### config.mk
export PLATFORM = ihp-sg13g2
export DESIGN_NAME = mem_access
export DESIGN_NICKNAME = d
export VERILOG_FILES = /design/src/rtl/mem_access_pkg.sv /design/src/rtl/mem_access_load_align.sv /design/src/rtl/mem_access.sv
export SDC_FILE = /design/constraint.sdc
export NUM_CORES = 1
export LEC_CHECK = 0
export BUFFER_PORTS_ARGS = -buffer_cell sg13g2_buf_2
export CAP_MARGIN = 15
export CORE_ASPECT_RATIO = 1.4
export CORE_MARGIN = 17
export CORE_UTILIZATION = 50
export DETAILED_ROUTE_END_ITERATION = 10
export PLACE_DENSITY = 0.86
export SYNTH_ARGS = -nofsm -noshare
export SYNTH_HDL_FRONTEND = slang
export SYNTH_SLANG_ARGS = --single-unit
### constraint.sdc
create_clock -name clk -period 1.4 [get_ports clk]
set_input_delay 0.07 -clock clk [delete_from_list [all_inputs] [get_ports clk]]
set_output_delay 0.07 -clock clk [all_outputs]
set_load 0.03 [all_outputs]
### src/rtl/mem_access_pkg.sv
// mem_access_pkg: shared CPU widths, load/store opcodes, FSM states and lane helpers.
package mem_access_pkg;
    localparam int RegBus     = 32;
    localparam int RegAddrBus = 5;
    localparam int AluOpBus   = 8;

    localparam logic [AluOpBus-1:0] EXE_LB_OP  = 8'hE0;
    localparam logic [AluOpBus-1:0] EXE_LBU_OP = 8'hE4;
    localparam logic [AluOpBus-1:0] EXE_LH_OP  = 8'hE1;
    localparam logic [AluOpBus-1:0] EXE_LHU_OP = 8'hE5;
    localparam logic [AluOpBus-1:0] EXE_LW_OP  = 8'hE3;
    localparam logic [AluOpBus-1:0] EXE_SB_OP  = 8'hE8;
    localparam logic [AluOpBus-1:0] EXE_SH_OP  = 8'hE9;
    localparam logic [AluOpBus-1:0] EXE_SW_OP  = 8'hEB;

    localparam logic [RegAddrBus-1:0] NOPRegAddr = '0;
    localparam logic [RegBus-1:0]     ZeroWord   = '0;

    typedef enum logic [1:0] {IDLE = 2'd0, BUSY = 2'd1, DONE = 2'd2} state_t;

    function automatic logic is_load(input logic [AluOpBus-1:0] op);
        return op == EXE_LB_OP || op == EXE_LBU_OP || op == EXE_LH_OP || op == EXE_LHU_OP || op == EXE_LW_OP;
    endfunction

    function automatic logic is_store(input logic [AluOpBus-1:0] op);
        return op == EXE_SB_OP || op == EXE_SH_OP || op == EXE_SW_OP;
    endfunction

    function automatic logic is_byte(input logic [AluOpBus-1:0] op);
        return op == EXE_LB_OP || op == EXE_LBU_OP || op == EXE_SB_OP;
    endfunction

    function automatic logic is_half(input logic [AluOpBus-1:0] op);
        return op == EXE_LH_OP || op == EXE_LHU_OP || op == EXE_SH_OP;
    endfunction

    function automatic logic misaligned(input logic [AluOpBus-1:0] op, input logic [1:0] a);
        return (is_half(op) && a[0]) || ((op == EXE_LW_OP || op == EXE_SW_OP) && a != 2'b00);
    endfunction

    function automatic logic [3:0] lane_sel(input logic [AluOpBus-1:0] op, input logic [1:0] a);
        return is_byte(op) ? 4'b0001 << a : is_half(op) ? (a[1] ? 4'b1100 : 4'b0011) : 4'b1111;
    endfunction

    function automatic logic [RegBus-1:0] store_data(input logic [AluOpBus-1:0] op, input logic [RegBus-1:0] d);
        return is_byte(op) ? {4{d[7:0]}} : is_half(op) ? {2{d[15:0]}} : d;
    endfunction
endpackage

### src/rtl/mem_access_load_align.sv
// mem_load_align: picks the addressed lane(s) from a read word and sign/zero-extends.
module mem_load_align
    import mem_access_pkg::*;
(
    input  logic [RegBus-1:0]   rdata,
    input  logic [1:0]          addr,
    input  logic [AluOpBus-1:0] aluop,
    output logic [RegBus-1:0]   value
);
    logic [7:0]  b;
    logic [15:0] h;

    always_comb begin
        b = rdata[{addr, 3'b000} +: 8];
        h = addr[1] ? rdata[31:16] : rdata[15:0];
        value = aluop == EXE_LB_OP  ? {{24{b[7]}}, b} :
                aluop == EXE_LBU_OP ? {24'h0, b} :
                aluop == EXE_LH_OP  ? {{16{h[15]}}, h} :
                aluop == EXE_LHU_OP ? {16'h0, h} : rdata;
    end
endmodule

### src/rtl/mem_access.sv
// mem_access: MEM stage with a stalling IDLE/BUSY/DONE data-bus handshake.
module mem_access
    import mem_access_pkg::*;
(
    input  logic                  clk,
    input  logic                  rst,
    input  logic [RegAddrBus-1:0] ex_wd,
    input  logic                  ex_wreg,
    input  logic [RegBus-1:0]     ex_wdata,
    input  logic [AluOpBus-1:0]   ex_aluop,
    input  logic [RegBus-1:0]     ex_mem_addr,
    input  logic [RegBus-1:0]     ex_reg2,
    input  logic                  flush,
    output logic                  dbus_req,
    output logic                  dbus_we,
    output logic [RegBus-1:0]     dbus_addr,
    output logic [3:0]            dbus_sel,
    output logic [RegBus-1:0]     dbus_wdata,
    input  logic [RegBus-1:0]     dbus_rdata,
    input  logic                  dbus_ack,
    output logic [RegAddrBus-1:0] mem_wd,
    output logic                  mem_wreg,
    output logic [RegBus-1:0]     mem_wdata,
    output logic                  stallreq,
    output logic                  excpt_misalign
);
    state_t            state_q, state_d;
    logic              req_q, req_d, we_q, we_d, flush_q, flush_d;
    logic [RegBus-1:0] addr_q, addr_d, wdata_q, wdata_d, data_q, data_d, load_val;
    logic [3:0]        sel_q, sel_d;
    logic              is_mem;

    mem_load_align u_align (
        .rdata (dbus_rdata),
        .addr  (ex_mem_addr[1:0]),
        .aluop (ex_aluop),
        .value (load_val)
    );

    always_comb begin
        state_d = state_q;
        req_d = req_q;
        we_d = we_q;
        addr_d = addr_q;
        sel_d = sel_q;
        wdata_d = wdata_q;
        data_d = data_q;
        flush_d = flush_q;
        mem_wd = ex_wd;
        mem_wreg = ex_wreg;
        mem_wdata = ex_wdata;
        stallreq = 1'b0;
        excpt_misalign = 1'b0;
        is_mem = is_load(ex_aluop) || is_store(ex_aluop);
        if (state_q == IDLE) begin
            if (flush) begin
                mem_wreg = 1'b0;
            end else if (is_mem && misaligned(ex_aluop, ex_mem_addr[1:0])) begin
                mem_wreg = 1'b0;
                excpt_misalign = 1'b1;
            end else if (is_mem) begin
                mem_wreg = 1'b0;
                stallreq = 1'b1;
                req_d = 1'b1;
                we_d = is_store(ex_aluop);
                addr_d = {ex_mem_addr[31:2], 2'b00};
                sel_d = lane_sel(ex_aluop, ex_mem_addr[1:0]);
                wdata_d = store_data(ex_aluop, ex_reg2);
                state_d = BUSY;
            end
        end else if (state_q == BUSY) begin
            mem_wreg = 1'b0;
            stallreq = 1'b1;
            flush_d = flush_q || flush;
            if (dbus_ack) begin
                req_d = 1'b0;
                data_d = load_val;
                state_d = DONE;
            end
        end else begin
            // upstream is still stalled, so ex_* still describes the completing instruction
            mem_wdata = data_q;
            mem_wreg = is_load(ex_aluop) && !flush_q && !flush && ex_wreg;
            flush_d = 1'b0;
            state_d = IDLE;
        end
        if (!rst) begin
            mem_wd = NOPRegAddr;
            mem_wreg = 1'b0;
            mem_wdata = ZeroWord;
            stallreq = 1'b0;
            excpt_misalign = 1'b0;
        end
    end

    always_ff @(posedge clk or negedge rst) begin
        if (!rst) begin
            state_q <= IDLE;
            req_q <= 1'b0;
            we_q <= 1'b0;
            addr_q <= ZeroWord;
            sel_q <= 4'b0000;
            wdata_q <= ZeroWord;
            data_q <= ZeroWord;
            flush_q <= 1'b0;
        end else begin
            state_q <= state_d;
            req_q <= req_d;
            we_q <= we_d;
            addr_q <= addr_d;
            sel_q <= sel_d;
            wdata_q <= wdata_d;
            data_q <= data_d;
            flush_q <= flush_d;
        end
    end

    assign dbus_req = req_q;
    assign dbus_we = we_q;
    assign dbus_addr = addr_q;
    assign dbus_sel = sel_q;
    assign dbus_wdata = wdata_q;
endmodule

# Word-level counts from Yosys, hierarchy flattened
# Cells that the tools add are included.
# word_totals
reg_bits,103
input_bits,146
out_inout_bits,110
elab_cells,98
# op_classes
eq_ne,13
shifts,2
muxes,43
bitwise,3
n_reduce_logical,29
# op_table
cell,count
two-way mux 32 bit,9
"== test 8 bit, second input constant",8
indexed part select 32 x 6 -> 8 bit,1
two-way mux 1 bit,23
two-way mux 16 bit,1
logical OR 1 bit,13
two-way mux 2 bit,6
two-way mux 4 bit,3
AND reduction 4 bit,2
logical AND 1 bit,6
"!= test 2 bit, second input constant",3
nonzero test 2 bit,3
two-way mux 5 bit,1
AND reduction 5 bit,1
"left shift 1 x 2 -> 4 bit, first input constant",1
"!= test 3 bit, second input constant",1
inverter 1 bit,3
AND reduction 3 bit,1
"== test 2 x 1 -> 1 bit, second input constant",1
logical NOT 1 bit,2
logical NOT 2 bit,1

# Longest topological paths before layout
# Gate-level depths: netlist (run 1).
# depth
depth_word,11
mapped_depth,9
ltp_nobuf,6

# Hierarchy
# A second synthesis (run 1) with hierarchy kept.
# unflattened
cells_unflattened,540
area_unflattened_um2,10582.8
# modules_own_cells
mod,instances,cells_each,area_each_um2,seq_area_each_um2
mem_access,1,412,9066.6,5045.8
mem_load_align,1,128,1516.2,0.0

# Least setup slack after synthesis (run 1)
# No wires, ideal clock.
# synth_path
path_type,register -> output
from,register state_q[1]
to,output stallreq
arrival_ps,1044
required_time_ps,1330
slack_ps,286
stages_incl_launch_ff,8
n_path_buf,3
cell_sequence,dfrbpq_1 buf_4 nor3_2 and2_1 nand4_1 buf_4 buf_2 a21oi_1
# synth_between
elab_chain_len,4
# synth_rtl
element,line_no,rtl
start: declaration,mem_access.sv:27,"state_t state_q, state_d;"
start signal: assignment,mem_access.sv:107,state_q <= state_d;
== test 2 x 1 -> 1 bit,mem_access.sv:71,end else if (state_q == BUSY) begin
two-way mux 1 bit,mem_access.sv:71,
two-way mux 1 bit (*),mem_access.sv:55,if (state_q == IDLE) begin
two-way mux 1 bit (*),mem_access.sv:87,if (!rst) begin
end: declaration,mem_access.sv:24,"output logic stallreq,"
# Every way passes the cells marked *; elsewhere a longest branch is shown, timed or not.

# Worst setup path in the final report (run 1)
# layout_path
from,register state_q[0]
to,register addr_q[20] (netlist: dbus_addr[20])
# layout_between
elab_chain_len,2
# layout_rtl
element,line_no,rtl
logical NOT 2 bit,mem_access.sv:55,
AND reduction 4 bit (no line),n/a,
end signal: assignment,mem_access.sv:101,addr_q <= ZeroWord;
end signal: assignment,mem_access.sv:110,addr_q <= addr_d;
end: declaration,mem_access.sv:29,"logic [RegBus-1:0] addr_q, addr_d, wdata_q, wdata_d, data_q, data_d, load_val;"
# Every way passes these cells.
# A chain may end at the register's enable or synchronous reset.

==> results.toml, run 1 <==
[finish]
instances_no_fill = 1001
diodes = 0
design_area_sq_um = 14700
area_growth_pct = 41.6
utilization = 0.730
drive_gt1_frac = 0.304
final_nets = 1140

[floorplan]
rows = 44
taps = 0
io_pins = 256
die_w_um = 156
fp.dieH_um = 204
start_util = 0.515
die_area_sq_um = 31800
core_sq_um = 20100

[setup_path]
rrSetupSlack_ns = 0.06
cp_max_fo = 8
crit_path_frequent_cell = "buf_4"
worstPathArrival_ns = 1.52
critPathRequiredTime_ns = 1.57
cp-start-kind = "register"
cpPeakStageDelay_ns = 0.20
worstSetupPathType = "register to register"
ff2ff_path_depth = 8
timing.rr.start = "state_q[0]$_DFFE_PN0P_"
endpoint_kind = "register"
crit_slowest_cell = "dfrbpq_1"
r2r_end = "dbus_addr[20]$_DFFE_PN0P_"
path_cells = "nor3_2 > and2_1 > nand4_1 > buf_4 > buf_1 > buf_4 > buf_2 > mux2_1"
critPathLaunch = "state_q[0]$_DFFE_PN0P_"

[logic_synthesis]
synthCells = 614
yosys-top-cells-area = "dfrbpq_1, mux2_1, nand2_1, a21oi_1, a22oi_1"
synth_area_sq_um = 10400
ys_seq_area_frac = 0.487
yosys-top-cells-count = "nand2_1, dfrbpq_1, a21oi_1, mux2_1, a22oi_1"
synth-main-ff-cell = "dfrbpq_1"
avgSynthCellArea_sq_um = 16.9
ys_ff_latch = 103
yosysMostFrequentCell = "nand2_1"
synth_top_area_share = 0.487
ys_warn_count = 1
yosysTopAreaCell = "dfrbpq_1"
ys_types = 31

[route]
drt-total-wl_mm = 31.8
wl_metal2_mm = 17.1
via_count = 6001
wire_per_inst_um = 31.8
antenna_left = 0
highest_layer = "Metal4"
firstDrtPassIters = 5
metal4_length_mm = 1.44
remaining_drc_errors = 0
routed_via_density = 6.00
routed-wl-metal3_mm = 13.2
first_iter_violations = 365

[timing]
skew_ns = 0.00675
period_needed_ns = 1.34
worst_pin_slew_ns = 0.343
drv_fanout = 1
max_slew_margin = 0.863
slew_viol_final = 0
fin_crit_sh = 0.958
timing.fmax_mhz = 745
fin_tns_setup_ns = 0
fin_hold_ws_ns = 0.0164
hold_viol = 0
setup_viol = 0
rsz0062_at_grt = "yes"

[place]
placed_cells = 911
io_buffer_count = 253
place_congestion = 0.620
dpl_cell_area_sq_um = 12800
dp_hpwl_mm = 23.3

[power]
seqPwrFrac = 0.535
power.share.clock = 0.288
p_sw_frac = 0.222
power_frac_comb = 0.177
peakVddDrop_mv = 9.81
power_leakage_uw = 0.473
power_density_nw_per_um2 = 622
p_sw_uw = 2030
intPower_uw = 7100

[clock_tree]
clk_path_buf_depth = 2
path_clk_slew_ns = 0.03
root_buffer = "buf_8"
cts_tree = "built"
clock-sinks = 103
cts_htree_levels = 4
clk_latency_ns = 0.30
numCtsBuffers = 17

[global_routing]
grt_use_total = 0.131
grt-ovfl-total = 0
grt_max_degree = 17
antenna_found_initial = 0
grt_pass1_vias = 5838
grt_pass1_wl_mm = 45.9

[hold_path]
min_path_type = "primary input to register"
min_to = "dbus_wdata[4]$_DFFE_PN0P_"
hold_depth = 2
min-delay-start = "ex_reg2[4]"

[flow_run]
cap_violations = 0

[outcome]
status = "complete, but fails checks"
violations = "max-fanout violations"
-- routing by layer --
layer   vias up  track usage
Metal1     2965            -
Metal2     2793        0.346
Metal3      243        0.190
Metal4        0      0.00547
Metal5        -            0
-- power groups by stage --
stage                     clock network (uW)  registers, uW  logic (uW)
after floorplan                            0           5150         522
after global placement                     0           4880        1420
after detailed placement                   0           4900        1450
after CTS                               2640           4870        1570
after global routing                    2760           4920        1710
final                                   2640           4890        1610
-- how the worst max path moves through the flow --
stage,endpoint,slack (ns),depth (start not counted)
4_1_cts,stallreq,0.02,7
5_1_grt,dbus_addr[31]$_DFFE_PN0P_,-0.02,8
3_5_place_dp,data_q[6]$_DFFE_PN0P_,0.13,8
2_1_floorplan,stallreq,0.29,7
3_3_place_gp,data_q[6]$_DFFE_PN0P_,0.14,8
6_report,dbus_addr[20]$_DFFE_PN0P_,0.06,8
-- cells by family (layout without fill, tap and decap cells) --
family,count (synthesis),in the layout,synth area share
multiplexers,65,65,0.127
flip-flops,103,103,0.487
buffers and inverters,89,475,0.0775
AO/OA/AOI/OAI,157,157,0.151
AND/OR/NAND/NOR,199,199,0.157
other,1,2,0.000700
-- area by class of cell --
type	count	area, sq um
Fill cell	864	5440
Sequential cell	103	5050
Multi-Input combinational cell	421	4520
Timing Repair Buffer	412	4100
Clock buffer	17	749
Inverter	37	203
Clock inverter	9	49.0
Tie cell	2	14.5
-- placed cells by master, fill, tap and decap left out, types with 3 or more instances in the layout --
cell type	count
buf_2	268
nand2_1	117
dfrbpq_1	103
a21oi_1	73
buf_1	73
dlygate4sd3_1	62
mux2_1	58
inv_1	45
a22oi_1	43
o21ai_1	28
and2_1	27
buf_16	16
nand2b_1	14
nor2_1	12
nor2b_1	10
a221oi_1	9
buf_4	9
mux4_1	7
or2_1	3
nor2_2	3
-- worst max-delay path: cells and delay by family, from the launching register on --
family                 cells  cell delay, ns
and+or+nand+nor            3            0.35
muxes                      1            0.16
DFF                        1            0.20
buffers and inverters      4            0.51
-- metrics by stage --
step / worst slack, ns / power (uW)
3_3_place_gp: 0.140 / 6300
6_report: 0.0584 / 9140
3_5_place_dp: 0.131 / 6350
4_1_cts: 0.0157 / 9080
5_1_grt: -0.0152 / 9390
2_1_floorplan: 0.286 / 5670
-- registers in the layout, indices dropped and copies added (netlist names) --
register and cells:
flush_q 1, dbus_we 1, dbus_addr 30, dbus_req 1, state_q 2, dbus_wdata 32
dbus_sel 4, data_q 32
-- repair_timing --
item,4_1_cts,5_1_grt
endpoints found under the hold margin,62,1
hold buffers,61,1
endpoints found under the setup margin,5,50
pin swaps,1,1
setup buffers,1,1
gates resized for setup,1,16
(Power assumes the default switching activity.)
==> run 2, diff against run 1 <==
- CORE_UTILIZATION: 50 -> 35
- PLACE_DENSITY: 0.86 -> 0.64
==> results.toml, run 2 (synthesis results as in run 1) <==
[finish]
mostFrequentLayoutCell = "buf_2"
drive_gt1_frac = 0.302
design_area_sq_um = 14800
multiInputGateArea_sq_um = 4520
final_nets = 1143
nFillCells = 1626
diodes = 0
utilization = 0.510
seq_area_sq_um = 5050
area_growth_pct = 42.8
layout_common_cells = "buf_2, nand2_1, dfrbpq_1"

[clock_tree]
clk_path_buf_depth = 2
path_clk_slew_ns = 0.03
clock-sinks = 103
clk_latency_ns = 0.30
cts_htree_levels = 4
numCtsBuffers = 17
root_buffer = "buf_8"
cts_tree = "built"

[timing]
skew_ns = 0.00245
max_slew_margin = 0.899
fin_tns_setup_ns = 0
setup_viol = 0
slew_viol_final = 0
period_needed_ns = 1.30
hold_viol = 0
timing.fmax_mhz = 772
worst_pin_slew_ns = 0.254
rsz0062_at_grt = "no"
fin_crit_sh = 0.925
drv_fanout = 1

[setup_path]
crit_path_end = "dbus_wdata[3]$_DFFE_PN0P_"
ff2ff_path_depth = 8
r2r_end = "dbus_wdata[3]$_DFFE_PN0P_"
timing.rr.start = "state_q[1]$_DFFE_PN0P_"
critPathLaunch = "flush"
worstSetupPathType = "primary input to register"
endpoint_kind = "register"
cp-start-kind = "primary input"
worstPathArrival_ns = 1.47
rrSetupSlack_ns = 0.11
critPathRequiredTime_ns = 1.58
cp_max_fo = 8

[global_routing]
grt_pass1_wl_mm = 45.4
grt-ovfl-total = 0
grt_pass1_vias = 6016
grt_max_degree = 17
antenna_found_initial = 0
grt_use_total = 0.0945

[power]
power.share.clock = 0.290
power.total_uw = 9100
seqPwrFrac = 0.536
p_sw_frac = 0.218
intPower_uw = 7110
power_density_nw_per_um2 = 615
power_leakage_uw = 1.01
power_frac_comb = 0.175
peakVddDrop_mv = 3.60
p_sw_uw = 1990

[route]
first_iter_violations = 311
routed_via_density = 5.77
remaining_drc_errors = 0
wire_per_inst_um = 30.7
via_count = 5798
firstDrtPassIters = 4
antenna_left = 0
drt-total-wl_mm = 30.9

[floorplan]
die_area_sq_um = 42600
core_sq_um = 29000
start_util = 0.357
rows = 53
io_pins = 256
die_w_um = 179
taps = 0
fp.dieH_um = 238

[outcome]
violations = "max-fanout violations"
status = "complete, but fails checks"

[hold_path]
min_path_type = "primary input to register"

[place]
dpl_cell_area_sq_um = 12800
place_congestion = 0.583
dp_hpwl_mm = 23.7
io_buffer_count = 253

[flow_run]
cap_violations = 0
-- run 2: worst min-delay path by stage --
stage,start,end,slack (ns),depth (start not counted)
floorplan,dbus_ack,state_q[0]$_DFFE_PN0P_,0.15,1
global route,ex_reg2[31],dbus_wdata[31]$_DFFE_PN0P_,0.004,3
CTS,ex_reg2[31],dbus_wdata[31]$_DFFE_PN0P_,0.0006,3
global placement,dbus_ack,state_q[0]$_DFFE_PN0P_,0.24,2
finish,dbus_rdata[12],data_q[12]$_DFFE_PN0P_,0.02,3
detailed placement,dbus_ack,state_q[0]$_DFFE_PN0P_,0.25,2
-- run 2: cell type report --
type | count | share of cell area
Clock buffer | 17 | 0.0506
Clock inverter | 9 | 0.00331
Inverter | 37 | 0.0138
Multi-Input combinational cell | 421 | 0.305
Sequential cell | 103 | 0.341
Tie cell | 2 | 0.000980
Timing Repair Buffer | 415 | 0.285
-- run 2: repair_timing --
action,CTS,global route
gates resized for setup,6,8
setup endpoints to repair,27,19
hold buffers,67,0
setup buffers,0,4
pin swaps,0,1
endpoints found under the hold margin,68,0
cloned,0,0
-- run 2: worst max-delay path, cell delays in order --
cell,delay [ns]
dlygate4sd3_1,0.37
buf_2,0.10
nor3_2,0.10
and2_1,0.11
nand4_1,0.11
buf_1,0.10
buf_4,0.10
buf_2,0.12
buf_1,0.15
mux2_1,0.16
-- run 2: stage by stage --
step,worst slack (ns),hold slack [ns],instances
5_1_grt,0.0262,0.00361,1004
3_3_place_gp,0.113,0.245,907
2_1_floorplan,0.286,0.152,615
4_1_cts,0.0158,0.000621,1000
6_report,0.104,0.0181,1004
3_5_place_dp,0.103,0.251,907
-- run 2: metal layers --
layer   up-vias  global-route usage  wire length (um)
Metal2     2708               0.240             16600
Metal4        0                   0               684
Metal3      118               0.146             13600
Metal5        -                   0                 0
Metal1     2972                   -                 -
-- run 2: power groups by stage --
stage | logic (uW) | clock network (uW) | registers (uW)
global placement | 1440 | 0 | 4900
detailed placement | 1450 | 0 | 4900
floorplan | 522 | 0 | 5150
global route | 1700 | 2790 | 4920
CTS | 1580 | 2690 | 4870
finish | 1590 | 2640 | 4880
